===== config.mk =====
export PLATFORM = ihp-sg13g2
export DESIGN_NAME = fetch_sequencer
export DESIGN_NICKNAME = d
export VERILOG_FILES = /design/src/rtl/fetch_ctrl_pkg.sv /design/src/rtl/sat_counter.sv /design/src/rtl/fetch_sequencer.sv
export SDC_FILE = /design/constraint.sdc
export NUM_CORES = 1
export LEC_CHECK = 0
export BUFFER_PORTS_ARGS = -buffer_cell sg13g2_buf_2
export CAP_MARGIN = 20
export CORE_AREA = 25 25 88 91
export CTS_BUF_LIST = sg13g2_buf_2 sg13g2_buf_4 sg13g2_buf_8
export CTS_CLUSTER_SIZE = 6
export DETAILED_ROUTE_END_ITERATION = 10
export DIE_AREA = 0 0 113 116
export GPL_ROUTABILITY_DRIVEN = 1
export PLACE_DENSITY = 0.7
export SYNTH_ARGS = -nofsm -noshare
export SYNTH_HDL_FRONTEND = slang
export SYNTH_HIERARCHICAL = 1
export SYNTH_SLANG_ARGS = --single-unit

===== constraint.sdc =====
create_clock -name clk -period 1.4 [get_ports clk]
set_clock_uncertainty 0.1 [all_clocks]
set_input_delay 0.07 -clock clk [delete_from_list [all_inputs] [get_ports clk]]
set_output_delay 0.07 -clock clk [all_outputs]
set_load 0.02 [all_outputs]

===== src/rtl/fetch_ctrl_pkg.sv =====
// Shared constants for the fetch control path: state encoding, default address
// width and performance-counter geometry.
package fetch_ctrl_pkg;

  localparam int ADDR_W_DEFAULT = 16;
  localparam int PERF_CNT_W     = 16;
  localparam logic [PERF_CNT_W-1:0] PERF_CNT_SAT = 16'hFFFF;

  typedef logic [2:0] state_t;

  localparam state_t ST_IDLE  = 3'd0;
  localparam state_t ST_RUN   = 3'd1;
  localparam state_t ST_STALL = 3'd2;
  localparam state_t ST_FLUSH = 3'd3;
  localparam state_t ST_HALT  = 3'd4;

endpackage


===== src/rtl/sat_counter.sv =====
// Saturating event counter used for the fetch performance statistics.
module sat_counter
  import fetch_ctrl_pkg::*;
(
  input  logic                  i_clk,
  input  logic                  i_reset,
  input  logic                  i_inc,
  output logic [PERF_CNT_W-1:0] o_count
);

  logic [PERF_CNT_W-1:0] r_count;

  always_ff @(posedge i_clk) begin
    if (i_reset) begin
      r_count <= '0;
    end else if (i_inc && (r_count != PERF_CNT_SAT)) begin
      r_count <= r_count + 1'b1;
    end
  end

  assign o_count = r_count;

endmodule


===== src/rtl/fetch_sequencer.sv =====
// Fetch sequencer: arbitrates jumps, load-use stalls and debug halt for the PC.
// Optional performance counters are built only when FETCH_PERF_CNT_EN is defined.
module fetch_sequencer
  import fetch_ctrl_pkg::*;
#(
  parameter int HAZARD_STALL_CYCLES = 1,
  parameter int ADDR_W              = ADDR_W_DEFAULT
)(
  input  logic                  clk,
  input  logic                  reset,
  input  logic                  jump_req,
  input  logic [ADDR_W-1:0]     jump_addr,
  input  logic                  hazard,
  input  logic                  halt_req,
  input  logic                  resume,
  output logic                  pc_mux_sel,
  output logic [ADDR_W-1:0]     jmp_loc,
  output logic                  stall,
  output logic                  stall_pm,
  output logic                  flush,
  output logic                  jump_ack,
  output logic                  halted,
  output logic [PERF_CNT_W-1:0] stall_cycles,
  output logic [PERF_CNT_W-1:0] jump_count
);

  localparam logic [3:0] STALL_RELOAD = 4'(HAZARD_STALL_CYCLES - 1);

  state_t     r_state;
  state_t     w_next_state;
  logic [3:0] r_cnt;
  logic [3:0] w_next_cnt;
  logic       w_jump_accept;
  logic       w_stall;

  // Jumps are only honoured in states where the fetch path is live.
  assign w_jump_accept = !reset && jump_req &&
                         ((r_state == ST_RUN) || (r_state == ST_STALL) || (r_state == ST_FLUSH));

  always_comb begin
    w_next_state = r_state;
    w_next_cnt   = r_cnt;
    case (r_state)
      ST_IDLE: w_next_state = ST_RUN;
      ST_RUN: begin
        if (jump_req) begin
          w_next_state = ST_FLUSH;
        end else if (hazard) begin
          w_next_state = ST_STALL;
          w_next_cnt   = STALL_RELOAD;
        end else if (halt_req) begin
          w_next_state = ST_HALT;
        end
      end
      ST_STALL: begin
        if (jump_req) begin
          w_next_state = ST_FLUSH;
          w_next_cnt   = 4'd0;
        end else if (r_cnt == 4'd0) begin
          // A hazard still present at expiry restarts the full stall window.
          if (hazard) begin
            w_next_cnt = STALL_RELOAD;
          end else begin
            w_next_state = ST_RUN;
          end
        end else begin
          w_next_cnt = r_cnt - 4'd1;
        end
      end
      ST_FLUSH: w_next_state = jump_req ? ST_FLUSH : ST_RUN;
      ST_HALT: begin
        if (resume && !halt_req) begin
          w_next_state = ST_RUN;
        end
      end
      default: w_next_state = ST_IDLE;
    endcase
  end

  always_ff @(posedge clk) begin
    if (reset) begin
      r_state <= ST_IDLE;
      r_cnt   <= 4'd0;
    end else begin
      r_state <= w_next_state;
      r_cnt   <= w_next_cnt;
    end
  end

  assign w_stall    = (r_state == ST_IDLE) || (r_state == ST_STALL) || (r_state == ST_HALT);
  assign stall      = w_stall;
  assign stall_pm   = w_stall;
  assign flush      = (r_state == ST_FLUSH);
  assign halted     = (r_state == ST_HALT);
  assign pc_mux_sel = w_jump_accept;
  assign jump_ack   = w_jump_accept;
  assign jmp_loc    = w_jump_accept ? jump_addr : '0;

`ifdef FETCH_PERF_CNT_EN
  logic w_stall_inc;

  // IDLE stalls are a reset artefact, not pipeline loss, so they are not counted.
  assign w_stall_inc = w_stall && (r_state != ST_IDLE);

  sat_counter u_stall_cnt (
    .i_clk   (clk),
    .i_reset (reset),
    .i_inc   (w_stall_inc),
    .o_count (stall_cycles)
  );

  sat_counter u_jump_cnt (
    .i_clk   (clk),
    .i_reset (reset),
    .i_inc   (w_jump_accept),
    .o_count (jump_count)
  );
`else
  assign stall_cycles = '0;
  assign jump_count   = '0;
`endif

endmodule


==> results.toml, run 1 <==
[clock_network]
cts_buffers = 3
cts.path.max_buffers = 2
cts_tree = "done"
cts-root-buf = "buf_2"
path_clk_slew_ns = 0.05
clk_latency_ns = 0.15
cts_sinks = 7
htreeDepth = 1

[logic_synthesis]
yosysSeqAreaShare = 0.2593
syn_area_sq_um = 1323
synth_ff_type = "dfrbpq_1"
synth_seq_cells = 7
yosysTopAreaCell = "dfrbpq_1"
syn_area_per_cell_sq_um = 11.40
synth_top_area_frac = 0.2593
yosys_warnings = 3
yosys-top-cells-area = "dfrbpq_1 (26%), buf_1 (19%), and2_1 (13%), a21oi_1 (4.1%), nor2_1 (3.8%)"
yosysUniqueCellTypes = 28
syn_inst = 116

[power_and_ir_drop]
seq_power_share = 0.461
power_density_nw_per_um2 = 357.8
p_int_uw = 432.9
p_switching_uw = 224.0
switching_share = 0.3409
p_clk_frac = 0.141
vdd_drop_max_mv = 2.825
leakage_nw = 141.6
combPwrFrac = 0.398

[route]
drt_iter0_markers = 48
wl_metal3_um = 1736
viasPerCell = 4.785
wl_um = 4472
drtAntennaViolNets = 0
dr_wl_metal4_um = 152
firstDrtPassIters = 4
drcViolationCount = 0
vias = 823
wl_per_cell_um = 26.00
drt-metal2-wl_um = 2583
top_layer = "Metal4"

[critical_path]
worst-setup-path-type = "reg2out"
cp-end-kind = "output port"
worst_setup_path_start_kind = "flop"
critical_path_peak_fanout = 8
worstPathRequired_ns = 1.23
critPathArrivalTime_ns = 1.13

[sta]
fmax_mhz = 766.4
rsz0062_at_grt = "false"
relSlewSlack = 0.8819
drv_fanout = 0
hold_viol_final = 0
setup_violations = 0
layout_setup_ws_ns = 0.09514
worstMarginPinSlew_ns = 0.2962
finalSetupTns_ns = 0
period_share = 0.9320
min_period_ns = 1.305
drv_slew = 0

[global_routing]
track_usage = 0.04595
grt_pass1_vias = 812
grt_max_degree = 9
antenna_found_initial = 0
grt_pass1_wl_um = 6220
grt_overflow = 0

[placement]
placed_cell_area_sq_um = 1733
place_congestion = 0.5565
pre_cts_slack_ns = 0.2068
port_buffers = 43
hpwlAfterDp_um = 3865
dp.cells = 163

[die]
die-width_um = 113
die_area_sq_um = 13110
die-height_um = 116
num_rows = 17
core_area_sq_um = 4010
n_tap_cell = 0
io_pins = 76
start_util = 0.3299

[finish]
seqCellArea_sq_um = 342.9
fin_util = 0.4579
fin_area_sq_um = 1836
final_cells = 172
layout_commonest_cell = "buf_2"
area_growth_pct = 38.82
antenna_cells = 0
final_nets = 195
layout-drive-gt1-share = 0.3314
multi_input_area_sq_um = 676.8
fillCellCount = 272
layout_common_cells = "buf_2 (48), tielo (32), and2_1 (19)"

[min_path]
hp-class = "in2reg"

[run_status]
status = "finished, final reports clean"

[flow_run]
max_cap_viol_count = 0
-- worst paths after layout --
kind	slack, ns	endpoint	depth (start not counted)	from
worst max-delay path	0.1	jmp_loc[9]	5	r_state[0]
worst min-delay path	0.03	r_state[1]	3	halt_req
worst max register to register	0.19	r_state[1]	5	r_state[0]
worst min register to register	0.21	r_cnt[3]	2	r_cnt[3]
-- flip-flops by register name, indices dropped and copies added (netlist names) --
register  flops
r_cnt         4
r_state       3
-- metrics by stage --
step           power [mW]  hold slack [ns]
2_1_floorplan      0.4859          0.01990
3_3_place_gp       0.5412           0.1578
3_5_place_dp       0.5473           0.1573
4_1_cts            0.6480          0.01645
5_1_grt            0.6967          0.04301
6_report           0.6570          0.02785
-- repair_timing --
action,in CTS,in global routing
endpoints found under the hold margin,1,0
resized for setup,0,3
setup buffers,0,2
hold buffers,3,0
setup endpoints to repair,0,11
-- cell families after synthesis --
group,after synthesis,synth area share
other,2,0.01097
AND/OR/NAND/NOR,51,0.3759
AO/OA/AOI/OAI,15,0.1179
flip-flops,7,0.2593
multiplexers,1,0.01509
buffers and inverters,40,0.2209
-- metal layers --
metal | up-vias | global-route usage
Metal5 | - | 0
Metal4 | 0 | 0
Metal3 | 22 | 0.06411
Metal2 | 380 | 0.1259
Metal1 | 421 | -
-- layout make-up --
type | count | share of cell area
Inverter | 4 | 0.01186
Timing Repair Buffer | 51 | 0.2609
Tie cell | 39 | 0.1542
Clock buffer | 3 | 0.01482
Multi-Input combinational cell | 67 | 0.3686
Clock inverter | 1 | 0.002964
Sequential cell | 7 | 0.1868
-- Yosys cell counts (all sizes together), types with 2 or more instances --
cell,instances
nor2,7
nand2,3
o21ai,4
a21o,2
dfrbpq,7
a21oi,7
buf,36
or2,2
and2,19
nor2b,4
nor3,4
nand2b,7
nor4,3
inv,4
-- power by group through the flow --
stage	Clock [mW]	Combinational [mW]	Sequential, mW
floorplan	0	0.186	0.300
global placement	0	0.238	0.304
detailed placement	0	0.242	0.305
CTS	0.0987	0.248	0.301
global route	0.110	0.282	0.304
finish	0.0926	0.261	0.303
-- worst max-delay path: stages (launching register included) --
cell and delay (ns):
dfrbpq_1 0.26, nor2_2 0.10, nor4_2 0.24, buf_2 0.18
and2_1 0.11, buf_2 0.10
Note: power is estimated with default switching activity, not from simulation.
==> inputs of run 2 (changes only) <==
--- a/config.mk
+++ b/config.mk
@@ -5,8 +5,9 @@
 export SDC_FILE = /design/constraint.sdc
 export NUM_CORES = 1
 export LEC_CHECK = 0
+export ABC_AREA = 1
 export BUFFER_PORTS_ARGS = -buffer_cell sg13g2_buf_2
-export CAP_MARGIN = 20
+export CAP_MARGIN = 25
 export CORE_AREA = 25 25 88 91
 export CTS_BUF_LIST = sg13g2_buf_2 sg13g2_buf_4 sg13g2_buf_8
 export CTS_CLUSTER_SIZE = 6
==> results.toml, run 2 <==
[die]
core_area_sq_um = 4010
die_area_sq_um = 13110
die-width_um = 113
n_tap_cell = 0
num_rows = 17
start_util = 0.3303
die-height_um = 116
io_pins = 76

[finish]
antenna_cells = 0
largestRegisters = "r_cnt: 4 flops, r_state: 3 flops"
fin_util = 0.4502
area_growth_pct = 36.30
layout_commonest_cell = "buf_2"
fin_area_sq_um = 1805
layout-drive-gt1-share = 0.3043
final_nets = 207
top_register = "r_cnt"
largest_reg_flops = 4
layout_common_cells = "buf_2 (46), tielo (32), nand2_1 (18)"
final_cells = 184

[logic_synthesis]
synth_seq_cells = 7
synth_ff_type = "dfrbpq_1"
yosys-top-cells-area = "dfrbpq_1 (26%), buf_1 (19%), nor2b_1 (11%), nand2_1 (9.9%), inv_1 (6.2%)"
yosysSeqAreaShare = 0.2589
synth_top_area_frac = 0.2589
yosys_warnings = 3
syn_inst = 129
synth.most_common_cell = "buf_1"
syn_area_per_cell_sq_um = 10.27
yosysUniqueCellTypes = 22
syn_area_sq_um = 1325
synth_commonest_cells = "buf_1 (34), nand2_1 (18), nor2b_1 (16)"
yosysTopAreaCell = "dfrbpq_1"

[global_routing]
antenna_found_initial = 0
grt_overflow = 0
track_usage = 0.04016
grt_max_degree = 9
grt_pass1_wl_um = 5515
grt_pass1_vias = 760

[clock_network]
clk_latency_ns = 0.15
htreeDepth = 1
cts_tree = "done"
cts_sinks = 7
cts-root-buf = "buf_2"
cts.path.max_buffers = 2
path_clk_slew_ns = 0.04
cts_buffers = 3

[critical_path]
max_stage_delay_ns = 0.24
worst_setup_path_start_kind = "flop"
cp-end-kind = "output port"
cp_num_buf_inv = 3
critPathArrivalTime_ns = 1.05
cp_slowest_cell = "dfrbpq_1"
cp_top_family = "simple AND/OR/NAND/NOR gates"
worstPathRequired_ns = 1.23
worst-setup-path-type = "reg2out"
critPathMostFrequentCell = "buf_1"
crit_chain = "nor2_1, nand3_1, buf_1, buf_1, nor2b_1, buf_2"
critical_path_peak_fanout = 5

[placement]
place_congestion = 0.5132
port_buffers = 43
hpwlAfterDp_um = 3657
placed_cell_area_sq_um = 1727
pre_cts_slack_ns = 0.2441
dp.cells = 175

[min_path]
hp-class = "in2reg"

[sta]
hold_viol_final = 0
min_period_ns = 1.221
rsz0062_at_grt = "false"
period_share = 0.8721
relSlewSlack = 0.9347
fmax_mhz = 819.0
worstMarginPinSlew_ns = 0.1636
drv_fanout = 0
setup_violations = 0
drv_slew = 0
finalSetupTns_ns = 0
layout_setup_ws_ns = 0.1790

[power_and_ir_drop]
leakage_nw = 138.4
vdd_drop_max_mv = 2.833
power_density_nw_per_um2 = 319.6

[flow_run]
max_cap_viol_count = 0

[route]
wl_per_cell_um = 21.93
drcViolationCount = 0
viasPerCell = 4.114
vias = 757
drt_iter0_markers = 22
firstDrtPassIters = 4
wl_um = 4035
drtAntennaViolNets = 0

[run_status]
status = "finished, final reports clean"
==> run 2: cell types whose count changed after synthesis, moves of 3 or more <==
cell,delta
and2_1,-19
inv_1,+11
nand2_1,+15
nand2b_1,-4
nand3_1,+5
nor2_2,+3
nor2b_1,+12
==> run 2: timing repair <==
item / CTS / global route
setup buffers: 0 / 4
endpoints found under the setup margin: 0 / 8
resized for setup: 0 / 0
hold endpoints to repair: 3 / 0
hold buffers: 1 / 0
==> run 2: metrics by stage <==
step | hold slack [ns] | total power, mW
global route | 0.09335 | 0.6092
detailed placement | 0.1194 | 0.4842
CTS | 0.06991 | 0.5723
finish | 0.07612 | 0.5771
global placement | 0.1187 | 0.4835
floorplan | 0.02272 | 0.4426
==> run 2: worst register-to-register path: stages, from the launching register on <==
cell and delay, ns:
dfrbpq_1 0.24, inv_2 0.06, nor3_2 0.14, nand3_1 0.10, nand2_1 0.07, inv_1 0.04, nand2_1 0.05, nand2_1 0.05
nor2b_2 0.08
==> run 2: path summary, 6_finish.rpt <==
kind,start,end,slack (ns),depth (start not counted)
setup / recovery,r_state[2],jmp_loc[4],0.18,6
hold / removal,reset,r_cnt[3],0.08,4
setup reg to reg,r_state[0],r_state[0],0.36,8
hold reg to reg,r_cnt[3],r_cnt[3],0.18,2
==> run 2: layout make-up <==
| class | instances | area (sq um) |
|---|---|---|
| flip-flops and latches | 7 | 342.9 |
| repair buffers | 50 | 450.0 |
| clock buffers | 3 | 27.22 |
| clock inverters | 1 | 5.443 |
| multi-input cells | 67 | 596.9 |
| tie cells | 39 | 283.0 |
| inverters | 17 | 99.79 |
| fillers | 288 | 2205 |
==> run 2: metal layers <==
metal / global-route usage / wire length [um]
Metal2: 0.1150 / 2532
Metal3: 0.05207 / 1448
Metal4: 0 / 54
Metal5: 0 / 0
==> run 2: kinds of logic after synthesis <==
kind of cell / after synthesis / synth area share
AND/OR/NAND/NOR: 56 / 0.3740
flip-flops: 7 / 0.2589
buffers and inverters: 53 / 0.2795
AO/OA/AOI/OAI: 11 / 0.07669
other: 2 / 0.01096
==> run 2: where the power goes <==
| group | internal (mW) | switching [mW] |
|---|---|---|
| registers | 0.283 | 0.0105 |
| logic | 0.0714 | 0.126 |
| clock network | 0.0443 | 0.0415 |
==> inputs of run 3 (changes only) <==
--- a/config.mk
+++ b/config.mk
@@ -8,13 +8,15 @@
 export ABC_AREA = 1
 export BUFFER_PORTS_ARGS = -buffer_cell sg13g2_buf_2
 export CAP_MARGIN = 25
-export CORE_AREA = 25 25 88 91
+export CELL_PAD_IN_SITES_DETAIL_PLACEMENT = 1
+export CELL_PAD_IN_SITES_GLOBAL_PLACEMENT = 1
+export CORE_MARGIN = 24
+export CORE_UTILIZATION = 26
 export CTS_BUF_LIST = sg13g2_buf_2 sg13g2_buf_4 sg13g2_buf_8
 export CTS_CLUSTER_SIZE = 6
 export DETAILED_ROUTE_END_ITERATION = 10
-export DIE_AREA = 0 0 113 116
 export GPL_ROUTABILITY_DRIVEN = 1
-export PLACE_DENSITY = 0.7
+export PLACE_DENSITY = 0.81
 export SYNTH_ARGS = -nofsm -noshare
 export SYNTH_HDL_FRONTEND = slang
 export SYNTH_HIERARCHICAL = 1
==> results.toml, run 3 (same netlist as run 2, synthesis figures left out) <==
[placement]
placed_cell_area_sq_um = 1727
hpwlAfterDp_um = 3903
pre_cts_slack_ns = 0.3021
place_congestion = 0.5105
port_buffers = 43
dp.cells = 175

[critical_path]
worst-setup-path-type = "reg2out"
worst_setup_path_start_kind = "flop"
cp-end-kind = "output port"
r2r-start = "r_state[2]"
critical_path_peak_fanout = 8
reg2regPathDepth = 7
startpoint = "r_state[1]"
rrSetupSlack_ns = 0.36
regToRegEndpoint = "r_cnt[2]"
critPathArrivalTime_ns = 1.06
worstPathRequired_ns = 1.23

[finish]
fillCellCount = 401
layout_common_cells = "buf_2 (43), tielo (32), nand2_1 (18)"
final_nets = 206
layout-drive-gt1-share = 0.3115
fin_util = 0.3769
largest_reg_flops = 4
antenna_cells = 0
top_register = "r_cnt"
final_cells = 183
area_growth_pct = 37.53
layout_commonest_cell = "buf_2"
largestRegisters = "r_cnt: 4 flops, r_state: 3 flops"
fin_area_sq_um = 1822

[sta]
drv_fanout = 0
rsz0062_at_grt = "false"
period_share = 0.8803
fmax_mhz = 811.4
drv_slew = 0
finalSetupTns_ns = 0
min_period_ns = 1.232
relSlewSlack = 0.9398
holdWs_ns = 0.06410
hold_viol_final = 0
layout_setup_ws_ns = 0.1676
worstMarginPinSlew_ns = 0.1511
setup_violations = 0

[route]
viasPerCell = 4.169
wl_um = 4304
firstDrtPassIters = 2
drt_iter0_markers = 24
drcViolationCount = 0
wl_per_cell_um = 23.52
vias = 763
drtAntennaViolNets = 0

[clock_network]
cts_sinks = 7
htreeDepth = 1
cts_tree = "done"
cts.path.max_buffers = 2
clk_latency_ns = 0.16
path_clk_slew_ns = 0.03
cts-root-buf = "buf_4"
cts_resized = 0
cts_buffers = 3

[die]
num_rows = 18
die_area_sq_um = 14250
die-height_um = 119.4
die-width_um = 119.4
io_pins = 76
n_tap_cell = 0
start_util = 0.2740
core_area_sq_um = 4834

[run_status]
status = "finished, final reports clean"

[global_routing]
grt_overflow = 0
grt_pass1_wl_um = 6033
metal2_usage = 0.1224
grt_use_metal4 = 0
track_usage = 0.04093
grt_max_degree = 9
top_usage_layer = "Metal2"
use_metal3 = 0.05034
antenna_found_initial = 0
grt_pass1_vias = 798

[flow_run]
max_cap_viol_count = 0

[min_path]
hold_end = "r_cnt[3]"
whs_path_depth = 4
hp-start = "reset"
hp-class = "in2reg"

[power_and_ir_drop]
leakage_nw = 176.2
vdd_drop_max_mv = 2.548
power_density_nw_per_um2 = 341.7
power_uw = 622.5
-- run 3: cell count changes in the layout (fill, tap and decap cells not counted), sizes merged --
cell / change
buf: -1
-- run 3: area by class of cell --
type / count / area (sq um) / share of cell area
clock inverters: 1 / 5.443 / 0.002988
inverters: 17 / 99.79 / 0.05478
flip-flops and latches: 7 / 342.9 / 0.1882
multi-input cells: 67 / 596.9 / 0.3277
clock buffers: 3 / 43.55 / 0.02390
tie cells: 39 / 283.0 / 0.1554
repair buffers: 49 / 450.0 / 0.2470
-- run 3: critical path: stages (launching register included) --
cell	delay, ns
dfrbpq_1	0.26
nor2_2	0.07
inv_1	0.06
nand3_1	0.08
buf_4	0.10
buf_1	0.13
nor2b_1	0.07
buf_2	0.12
-- run 3: timing repair --
item,CTS,global route
setup buffers,0,3
hold buffers,1,0
endpoints found under the setup margin,0,5
endpoints found under the hold margin,3,0
-- run 3: worst max-delay path by stage --
| stage | endpoint |
|---|---|
| final | jmp_loc[8] |
| after CTS | jmp_loc[13] |
| after detailed placement | jmp_loc[13] |
| after floorplan | pc_mux_sel |
| after global placement | jmp_loc[12] |
| after global routing | jmp_loc[10] |
-- run 3: power by group --
part / internal, mW / total [mW] / switching, mW
combinational: 0.0723 / 0.199 / 0.126
clock: 0.0803 / 0.129 / 0.0486
sequential: 0.283 / 0.295 / 0.0113
-- run 3: metal layers --
layer	vias to the layer above	wire, um
Metal1	439	-
Metal2	320	2807
Metal3	4	1483
Metal4	0	13
Metal5	-	0
